### src/rtl/seg7_pkg.sv
// Shared definitions for the BCD seven-segment display back-end.
// Contents: FSM state type, active-low segment table for digits 0-9,
// blank code and digit/iteration counts used by the converter.
package seg7_pkg;

   typedef enum logic [1:0] {
      IDLE    = 2'd0,
      CONVERT = 2'd1,
      LOAD    = 2'd2
   } state_t;

   localparam int NUM_DIGITS = 4;
   localparam int BCD_DIGITS = 5;
   localparam int ITERATIONS = 16;

   localparam logic [6:0] SEG_BLANK = 7'h7F;

   // Active-low segments, bit0=a .. bit6=g, indexed by decimal digit
   localparam logic [6:0] SEG_TABLE [10] = '{
      7'h40, 7'h79, 7'h24, 7'h30, 7'h19,
      7'h12, 7'h02, 7'h78, 7'h00, 7'h10
   };

endpackage

### src/rtl/seg7_encode.sv
// Combinational seven-segment encoder for one decimal digit.
// Ports:
//   i_digit  BCD digit 0-9 (other codes display as blank)
//   i_blank  force the digit off
//   o_seg    active-low segments, bit0=a .. bit6=g
module seg7_encode
   import seg7_pkg::*;
(
   input  logic [3:0] i_digit,
   input  logic       i_blank,
   output logic [6:0] o_seg
);

   always_comb begin
      o_seg = SEG_BLANK;
      if (!i_blank) begin
         for (int i = 0; i < 10; i++) begin
            if (i_digit == 4'(i)) o_seg = SEG_TABLE[i];
         end
      end
   end

endmodule

### src/rtl/bcd_display_driver.sv
// Sequential display back-end: accepts a 16-bit word over valid/ready,
// converts it to BCD with a 16-step shift-add-3 engine and registers the
// four active-low seven-segment digits, holding them until the next load.
// Ports:
//   clk, reset            clock, synchronous active-high reset
//   in_valid/in_data      producer word, consumed when in_ready is high
//   in_ready              high only while idle
//   busy                  conversion (and load) in progress
//   hex3..hex0            active-low segments, hex3 = thousands digit
//   ovf                   last displayed value exceeded 9999
//   shown                 a value has been displayed since reset
module bcd_display_driver
   import seg7_pkg::*;
#(
   parameter int LEADING_BLANK = 1
) (
   input  logic        clk,
   input  logic        reset,
   input  logic        in_valid,
   input  logic [15:0] in_data,
   output logic        in_ready,
   output logic        busy,
   output logic [6:0]  hex3,
   output logic [6:0]  hex2,
   output logic [6:0]  hex1,
   output logic [6:0]  hex0,
   output logic        ovf,
   output logic        shown
);

   state_t      r_state;
   logic [3:0]  r_iter;
   logic [35:0] r_dd;      // {bcd[19:0], shift[15:0]}
   logic [6:0]  r_hex [NUM_DIGITS];
   logic        r_ovf;
   logic        r_shown;
   logic        r_ready;
   logic        r_busy;

   logic [19:0] w_bcd_adj;
   logic [3:0]  w_digit [NUM_DIGITS];
   logic        w_blank [NUM_DIGITS];
   logic [6:0]  w_seg   [NUM_DIGITS];
   logic        w_ovf;

   // Add-3 correction applied to every BCD nibble before the shift
   always_comb begin
      w_bcd_adj = r_dd[35:16];
      for (int i = 0; i < BCD_DIGITS; i++) begin
         if (r_dd[16 + 4*i +: 4] >= 4'd5)
            w_bcd_adj[4*i +: 4] = r_dd[16 + 4*i +: 4] + 4'd3;
      end
   end

   assign w_ovf = (r_dd[35:32] != 4'd0);

   // Leading-zero blanking chains down from the thousands digit and is
   // suppressed entirely on overflow so the mod-10000 value reads in full.
   always_comb begin
      for (int k = 0; k < NUM_DIGITS; k++) w_digit[k] = r_dd[16 + 4*k +: 4];
      w_blank[3] = (LEADING_BLANK != 0) && !w_ovf && (w_digit[3] == 4'd0);
      w_blank[2] = w_blank[3] && (w_digit[2] == 4'd0);
      w_blank[1] = w_blank[2] && (w_digit[1] == 4'd0);
      w_blank[0] = 1'b0;
   end

   for (genvar g = 0; g < NUM_DIGITS; g++) begin : g_enc
      seg7_encode u_enc (
         .i_digit (w_digit[g]),
         .i_blank (w_blank[g]),
         .o_seg   (w_seg[g])
      );
   end

   always_ff @(posedge clk) begin
      if (reset) begin
         r_state <= IDLE;
         r_iter  <= 4'd0;
         r_dd    <= 36'd0;
         for (int k = 0; k < NUM_DIGITS; k++) r_hex[k] <= SEG_BLANK;
         r_ovf   <= 1'b0;
         r_shown <= 1'b0;
         r_ready <= 1'b1;
         r_busy  <= 1'b0;
      end else begin
         case (r_state)
            IDLE: begin
               if (in_valid) begin
                  r_dd    <= {20'd0, in_data};
                  r_iter  <= 4'd0;
                  r_state <= CONVERT;
                  r_ready <= 1'b0;
                  r_busy  <= 1'b1;
               end
            end
            CONVERT: begin
               r_dd   <= {w_bcd_adj, r_dd[15:0]} << 1;
               r_iter <= r_iter + 4'd1;
               if (r_iter == 4'(ITERATIONS - 1)) r_state <= LOAD;
            end
            LOAD: begin
               for (int k = 0; k < NUM_DIGITS; k++) r_hex[k] <= w_seg[k];
               r_ovf   <= w_ovf;
               r_shown <= 1'b1;
               r_state <= IDLE;
               r_ready <= 1'b1;
               r_busy  <= 1'b0;
            end
            default: begin
               r_state <= IDLE;
               r_ready <= 1'b1;
               r_busy  <= 1'b0;
            end
         endcase
      end
   end

   assign in_ready = r_ready;
   assign busy     = r_busy;
   assign hex3     = r_hex[3];
   assign hex2     = r_hex[2];
   assign hex1     = r_hex[1];
   assign hex0     = r_hex[0];
   assign ovf      = r_ovf;
   assign shown    = r_shown;

endmodule

### config.mk
export PLATFORM = ihp-sg13g2
export DESIGN_NAME = bcd_display_driver
export DESIGN_NICKNAME = d
export VERILOG_FILES = /design/src/rtl/seg7_pkg.sv /design/src/rtl/seg7_encode.sv /design/src/rtl/bcd_display_driver.sv
export SDC_FILE = /design/constraint.sdc
export NUM_CORES = 1
export LEC_CHECK = 0
export BUFFER_PORTS_ARGS = -buffer_cell sg13g2_buf_2
export CAP_MARGIN = 5
export CORE_MARGIN = 25
export CORE_UTILIZATION = 35
export DETAILED_ROUTE_END_ITERATION = 10
export SYNTH_ARGS = -nofsm -noshare
export SYNTH_HDL_FRONTEND = slang
export SYNTH_SLANG_ARGS = --single-unit
### constraint.sdc
create_clock -name clk -period 1.4 [get_ports clk]
set_input_delay 0.14 -clock clk [delete_from_list [all_inputs] [get_ports clk]]
set_output_delay 0.14 -clock clk [all_outputs]
set_load 0.05 [all_outputs]
==> results.cfg, run 1 <==
[status]
outcome = finished with violations
violations = max-fanout violations

[layout]
layoutNonFillerInstCount = 637
drive_gt1_frac = 0.1193
fin_nets = 652
syn2layout_area_growth_pct = 21.64
fin_area_um2 = 9126
nFillCells = 1291
seqCellArea_um2 = 3625
n_antenna_cell = 0
final_util = 0.4354
multi_input_area_um2 = 3143

[sta]
slew_violations = 0
setup_viol = 0
drv_fanout = 1
tns_ps = 0
rsz0062_at_grt = no
fin_ws_ps = 257.6
period_needed_ps = 1142
final.period_utilization = 0.8160
worst_pin_slew_ps = 313.5
fmax_mhz = 875.3
hold_viol = 0
finClkSkew_ps = 12.48
timing.slew.headroom = 0.8750

[synth]
synth_top_cell_area_share = 0.4833
netlist_area_um2 = 7503
synth_seq_area_share = 0.4833
netlist-cell-type-count = 34
avgSynthCellArea_um2 = 15.37
synth_common_cells = dfrbpq_1, nor2_1, o21ai_1
synth_cells = 488
synthMostInstantiatedCell = dfrbpq_1
synth.area.top_cells = dfrbpq_1, nor2_1, o21ai_1
ys.flop_type = dfrbpq_1
yosys_warnings = 1
ys_ff_latch = 74
yosys.area.top_type = dfrbpq_1

[power_and_ir_drop]
irDropWorstVdd_mv = 9.930
p_per_area_nw_per_um2 = 598.5
p_leak_nw = 785.1

[floorplanning]
die_w_um = 196.4
io_pins = 51
num_rows = 38
taps = 0
core_um2 = 20960
floorplan.initialDensity = 0.3579
die_y_um = 196.4
dieArea_um2 = 38580

[min_path]
hp-class = input port to register

[drt]
drc = 0
wl_um = 13540
vias = 3531
drt_iter0_markers = 165
vias_per_cell = 5.543
antenna_left = 0
drtPass1Iterations = 4
routedWlPerCell_um = 21.26

[critical_path]
cpPeakStageDelay_ps = 210
startpoint_type = register
crit_arrival_ps = 1300
crit_path_top_delay_cell = buf_1
critPathMaxFanout = 8
worst-endpoint-required_ps = 1560
crit_type = register to register
crit_top_cell = buf_1
path_cells = buf_1 > inv_1 > nand2_1 > buf_1 > nor2_1 > nor3_1
crit_family = buffers and inverters
crit_buf_inv = 3
critPathCaptureType = register

[global_route]
grt_overflow_total = 0
first_global_vias = 3617
grt_usage = 0.04919
antenna_found_initial = 0
grt_pass1_wl_um = 21940
grt_max_degree = 17

[clocking]
cts_setup_buffers = 0
cts_resized = 0
cts_tree = done
cts_buffer_depth = 2
cts_hold_buf = 0
cts_root_buf = buf_8
htree_levels = 4
cts.sinks = 74
numCtsBuffers = 17
clkLatencyLatePin_ps = 300
cts.reportedPaths.clkPinSlew_ps = 30

[placement]
dp_hpwl_um = 10470
place_ws_ps = 243.5
io_buffers = 50
dp.cells = 614
placed_cell_area_um2 = 8344
place_congestion = 0.5043

[run]
maxCapViolCount = 0
[sequential cells by signal, summed over array words and instances, names as in the netlist]
name and cells:
r_iter 4, r_hex 28, r_dd 36, shown 1, busy 1, ovf 1
in_ready 1, r_state 2
[cells in the final DEF (no fill, tap or decap)]
cell,Yosys,routed
a21o_1,5,5
a21oi_1,31,31
a21oi_2,2,2
a221oi_1,4,4
a22oi_1,35,35
and2_1,5,5
and3_1,4,4
and4_2,1,1
buf_1,23,48
buf_16,1,16
buf_2,11,51
buf_8,3,1
dfrbpq_1,74,74
inv_1,42,48
mux2_1,18,18
nand2_1,33,33
nand2b_1,5,5
nand2b_2,1,1
nand3_1,3,3
nand3b_1,1,1
nand4_1,2,2
nor2_1,69,69
nor2_2,1,1
nor2b_1,2,2
nor2b_2,1,1
nor3_1,25,25
nor4_1,5,5
nor4_2,2,2
o21ai_1,51,51
or2_1,14,14
tiehi,1,74
xnor2_1,3,3
xor2_1,2,2
[cell type report]
class	count	area share
clock buffer	17	0.08211
tie	74	0.05885
timing repair buffer	99	0.08887
multi-input combinational	325	0.3443
clock inverter	6	0.003579
sequential	74	0.3972
inverter	42	0.02505
[logic make-up after synthesis]
group                     Yosys count  share of synthesized area
DFF                                74                     0.4833
AOI/OAI and AO/OA                 128                     0.1699
muxes                              18                    0.04354
xor gates and xnor gates            5                   0.009675
other                               1                  0.0009675
and+or+nand+nor                   174                     0.1957
buffers and inverters              88                    0.09699
[worst min-delay path: cells and delay by family]
family,cells,cell delay (ps)
and+or+nand+nor,1,30
buffers and inverters,1,80
AOI/OAI and AO/OA,1,80
[path summary, 6_finish.rpt]
path | from | endpoint | cells after the start | slack (ps)
worst max-delay path | r_state[1]$_SDFFE_PP0P_ | r_dd[1]$_SDFFE_PP0P_ | 6 | 260
worst min-delay path | in_valid | busy$_SDFFE_PP0P_ | 3 | 70
worst max register to register | r_state[1]$_SDFFE_PP0P_ | r_dd[1]$_SDFFE_PP0P_ | 6 | 260
worst min register to register | busy$_SDFFE_PP0P_ | busy$_SDFFE_PP0P_ | 2 | 290
[layer usage]
layer | up-vias | routed length, um | GRT usage | part of all wire
Metal1 | 1938 | - | - | -
Metal2 | 1540 | 7019 | 0.1207 | 0.52
Metal3 | 53 | 6186 | 0.07988 | 0.46
Metal4 | 0 | 336 | 0.0005711 | 0.025
Metal5 | - | 0 | 0 | 0
[where the power goes]
group	switching, W	internal (W)
logic	0.000126	0.0000816
registers	0.0000203	0.00280
clock network	0.000713	0.00172
total	0.000860	0.00460
[per-stage QoR]
stage / hold WS (ps) / power (W)
after floorplan: 268.5 / 0.002995
after global placement: 276.5 / 0.003044
after detailed placement: 280.4 / 0.003050
after CTS: 69.57 / 0.005507
after global routing: 60.44 / 0.005642
final: 74.25 / 0.005463
Note: power is estimated with default switching activity, not from simulation.
==> run 2: changes to the inputs <==
- clock period: 1.4 -> 0.95 ns (I/O delays scaled with it)
==> run 2 against run 1 <==
The run still ends with max-fanout violations unresolved; sequential power up 48%; total power is 52% higher; cell count increased by 7.4%; worst setup slack lost 240 ps; non-clock buffer count is 38 higher; fmax rose by 23%; utilization is 3.6 points higher; clock skew rose by 2.9 ps; global-route usage grew 0.085 points; critical path type unchanged.
==> results.cfg, run 2 (synthesized netlist as in run 1, its figures left out) <==
[sta]
finClkSkew_ps = 15.39
rsz0062_at_grt = yes
fin_ws_ps = 18.24
final.period_utilization = 0.9808
fmax_mhz = 1073
period_needed_ps = 931.8
whs_ps = 32.82
drv_fanout = 1
hold_viol = 0
slew_violations = 0
worst_pin_slew_ps = 217.9
setup_viol = 0
timing.slew.headroom = 0.9131
tns_ps = 0

[critical_path]
crit_arrival_ps = 1100
path_cells = nand2b_2 > buf_8 > or2_2 > buf_8 > o21ai_1
critPathCaptureType = register
worst-endpoint-required_ps = 1120
cpPeakStageDelay_ps = 190
crit_path_top_delay_cell = dfrbpq_2
crit_buf_inv = 2
startpoint_type = register
crit_type = register to register
crit_top_cell = buf_8
critPathMaxFanout = 7
crit_family = simple AND/OR/NAND/NOR gates

[layout]
top_regs = r_dd: 36 flops, r_hex: 28 flops, r_iter: 4 flops
layout_common_cells = tiehi, dfrbpq_1, nor2_1, buf_2, buf_1
syn2layout_area_growth_pct = 31.63
drive_gt1_frac = 0.1842
regMostFlops = r_dd
largest_reg_flops = 36
final_util = 0.4712
n_antenna_cell = 0
layout_commonest_cell = tiehi
fin_nets = 690
fin_area_um2 = 9876

[status]
outcome = finished with violations
violations = max-fanout violations

[global_route]
antenna_found_initial = 0
grt_max_degree = 17
grt_usage = 0.05005
grt_pass1_wl_um = 22370
first_global_vias = 3736
grt_overflow_total = 0

[floorplanning]
dieArea_um2 = 38580
die_w_um = 196.4
io_pins = 51
floorplan.initialDensity = 0.3579
core_um2 = 20960
taps = 0
num_rows = 38
die_y_um = 196.4

[placement]
dp_hpwl_um = 10770
placed_cell_area_um2 = 8751
place_congestion = 0.4975
io_buffers = 50
place_ws_ps = -9.335

[drt]
drtPass1Iterations = 4
drt_iter0_markers = 166
wl_um = 13970
drc = 0
vias = 3709
routedWlPerCell_um = 20.42
antenna_left = 0
vias_per_cell = 5.423

[power_and_ir_drop]
p_per_area_nw_per_um2 = 842.2
p_leak_nw = 750.4
irDropWorstVdd_mv = 6.643

[clocking]
cts_tree = done
cts_hold_buf = 0
numCtsBuffers = 17
clkLatencyLatePin_ps = 310
cts_buffer_depth = 2
htree_levels = 4
cts_root_buf = buf_8
cts.reportedPaths.clkPinSlew_ps = 30
cts.sinks = 74

[min_path]
hp-class = input port to register

[run]
maxCapViolCount = 0
run 2: changes by cell type in the layout (fill, tap and decap cells not counted), sizes merged:
cell	delta
buf	+47
run 2: through the flow:
step	total power (W)	instances
3_3_place_gp	0.004532	645
2_1_floorplan	0.004416	561
6_report	0.008318	684
3_5_place_dp	0.004541	645
5_1_grt	0.008606	684
4_1_cts	0.008352	677
run 2: cell type report:
type / count / area, um^2
clock buffer: 26 / 814.7
tie: 74 / 537.1
fill: 1264 / 11080
timing repair buffer: 137 / 1426
sequential: 74 / 3632
inverter: 42 / 228.6
multi-input combinational: 325 / 3204
clock inverter: 6 / 32.66
run 2: per-layer routing:
| layer | global-route usage | up-vias | wire length [um] |
|---|---|---|---|
| Metal1 | - | 2012 | - |
| Metal4 | 0 | 0 | 139 |
| Metal5 | 0 | - | 0 |
| Metal2 | 0.1216 | 1643 | 7477 |
| Metal3 | 0.08264 | 54 | 6350 |
run 2: worst paths after layout:
check                                        startpoint               endpoint  slack, ps  cells after the start
worst min-delay path                           in_valid      busy$_SDFFE_PP0P_         30                      3
worst max register to register  r_state[1]$_SDFFE_PP0P_  r_dd[22]$_SDFFE_PP0P_         20                      5
worst min register to register        busy$_SDFFE_PP0P_      busy$_SDFFE_PP0P_        290                      2
worst max-delay path            r_state[1]$_SDFFE_PP0P_  r_dd[22]$_SDFFE_PP0P_         20                      5
run 2: worst reg2reg max path, stage delays in order, from the launching register on:
cell	delay [ps]
dfrbpq_2	190
nand2b_2	140
buf_8	100
or2_2	180
buf_8	110
o21ai_1	90
run 2: report_power, final:
part	switching, W	total (W)	internal (W)
logic	0.000206	0.000404	0.000198
clock network	0.00111	0.00376	0.00265
registers	0.0000294	0.00416	0.00413
total	0.00135	0.00832	0.00697
run 2: what timing repair did:
item	in CTS	in global routing
gates resized for setup	6	33
setup buffers	0	7
pin swaps	0	22
setup endpoints to repair	9	53
==> run 3: changes to the inputs <==
- BUFFER_PORTS_ARGS: -buffer_cell sg13g2_buf_2 -> default
- DONT_BUFFER_PORTS: default -> 1
==> run 3 against run 2 <==
Critical path type unchanged; sequential power is essentially flat; count of clock-buffer cells in the layout is the same; critical endpoint is now r_hex[1][5]$_SDFFCE_PP1P_; critical path depth shrank 1; the flow finishes with violations (negative hold slack, max-fanout violations); total power shrank 1.2%; register-to-register slack is essentially flat; clock power is essentially flat.
==> results.cfg, run 3 (synthesized netlist as in run 1, its figures left out) <==
[clocking]
cts_buffer_depth = 2
numCtsBuffers = 17
cts.reportedPaths.clkPinSlew_ps = 30
htree_levels = 4
cts_hold_buf = 1
clkLatencyLatePin_ps = 300
cts_tree = done
cts_root_buf = buf_8
cts.sinks = 74

[layout]
layoutNonFillerInstCount = 664
syn2layout_area_growth_pct = 26.48
regMostFlops = r_dd
layout_commonest_cell = buf_1
largest_reg_flops = 36
final_util = 0.4527
top_regs = r_dd: 36 flops, r_hex: 28 flops, r_iter: 4 flops
fin_nets = 670
n_antenna_cell = 0
drive_gt1_frac = 0.1069
layout_common_cells = buf_1, tiehi, dfrbpq_1

[drt]
drt_iter0_markers = 238
routedWlPerCell_um = 20.99
wl_um = 13940
vias = 3677
drtPass1Iterations = 4
vias_per_cell = 5.538
antenna_left = 0
drc = 0

[power_and_ir_drop]
seq_power_share = 0.506
p_int_w = 0.006924
finalPower_w = 0.008219
combPwrFrac = 0.041
p_sw_frac = 0.1574
irDropWorstVdd_mv = 14.12
p_leak_nw = 763.2
p_per_area_nw_per_um2 = 866.1
p_sw_w = 0.001294
clock_power_share = 0.453

[critical_path]
crit_arrival_ps = 1100
worst-endpoint-required_ps = 1120
r2r_end = r_hex[1][5]$_SDFFCE_PP1P_
crit_type = register to register
reg2reg_slack_ps = 20
reg2reg_depth = 4
r2r_start = r_dd[31]$_SDFFE_PP0P_
startpoint_type = register
critPathCaptureType = register
critPathMaxFanout = 6

[floorplanning]
floorplan.initialDensity = 0.3579
die_w_um = 196.4
taps = 0
io_pins = 51
core_um2 = 20960
die_y_um = 196.4
dieArea_um2 = 38580
num_rows = 38

[sta]
slew_violations = 0
setup_viol = 0
whs_ps = -142.4
worst_pin_slew_ps = 235.9
hold_viol = 31
rsz0062_at_grt = yes
fmax_mhz = 1075
period_needed_ps = 930.4
fin_ws_ps = 19.56
timing.slew.headroom = 0.9059
finClkSkew_ps = 8.849
final.period_utilization = 0.9794
drv_fanout = 1

[placement]
dp.cells = 626
place_congestion = 0.4987
dp_hpwl_um = 10760
place_ws_ps = -44.11
io_buffers = 0

[status]
outcome = finished with violations
violations = negative hold slack, max-fanout violations

[global_route]
first_global_vias = 3750
antenna_found_initial = 0
grt_overflow_total = 0
grt_usage = 0.04987
grt_max_degree = 37
grt_pass1_wl_um = 22580

[run]
maxCapViolCount = 0

[min_path]
min_from = reset
hold_path_depth = 1
hold_path_end = r_dd[3]$_SDFFE_PP0P_
hp-class = input port to register
## run 3: cell types whose count changed in the layout (fill, tap and decap cells not counted), sizes merged
cell,change
dlygate4sd3,+1
buf,-21
## run 3: worst max-delay path: stages, from the launching register on
cell and delay [ps]:
dfrbpq_2 190, nor4_2 160, and4_2 240, a21oi_2 120, a22oi_1 100
## run 3: worst max-delay path by stage
stage | startpoint | endpoint | slack [ps] | cells after the start
2_1_floorplan | r_state[1]$_SDFFE_PP0P_ | r_dd[18]$_SDFFE_PP0P_ | 20 | 7
3_3_place_gp | r_state[0]$_SDFFE_PP0P_ | r_dd[29]$_SDFFE_PP0P_ | 20 | 5
3_5_place_dp | r_state[0]$_SDFFE_PP0P_ | r_dd[22]$_SDFFE_PP0P_ | -40 | 5
4_1_cts | r_state[1]$_SDFFE_PP0P_ | r_dd[6]$_SDFFE_PP0P_ | 7 | 6
5_1_grt | r_dd[31]$_SDFFE_PP0P_ | r_hex[1][0]$_SDFFCE_PP1P_ | -60 | 4
6_report | r_dd[31]$_SDFFE_PP0P_ | r_hex[1][5]$_SDFFCE_PP1P_ | 20 | 4
## run 3: stage by stage
step	instance area (um^2)	TNS [ps]
after global placement	8468	0
after CTS	9339	0
after floorplan	8043	0
after detailed placement	8468	-176.5
after global routing	9489	-518.2
final	9489	0
## run 3: power by group through the flow
stage	clock network, W	logic [W]	registers [W]
2_1_floorplan	0	0.000232	0.00418
3_3_place_gp	0	0.000292	0.00419
3_5_place_dp	0	0.000301	0.00419
4_1_cts	0.00381	0.000306	0.00416
5_1_grt	0.00394	0.000372	0.00416
6_report	0.00373	0.000334	0.00416
## run 3: layer usage
metal / track usage / wire [um] / part of all wire / up-vias
Metal2: 0.1268 / 7558 / 0.54 / 1628
Metal3: 0.07802 / 6057 / 0.43 / 76
Metal4: 0 / 320 / 0.023 / 0
Metal5: 0 / 0 / 0 / -
Metal1: - / - / - / 1973
## run 3: what timing repair did
action / in CTS / in global routing
setup endpoints to repair: 24 / 55
endpoints found under the hold margin: 31 / 31
setup buffers: 0 / 5
pin swaps: 2 / 10
resized for setup: 2 / 29
## run 3: final cells by class
| cell class | instances | area (um^2) |
|---|---|---|
| clock inverters | 6 | 32.66 |
| repair buffers | 117 | 1080 |
| inverters | 42 | 228.6 |
| tie cells | 74 | 537.1 |
| clock buffers | 26 | 814.7 |
| multi-input cells | 325 | 3166 |
| flip-flops and latches | 74 | 3631 |
| fillers | 1299 | 11470 |
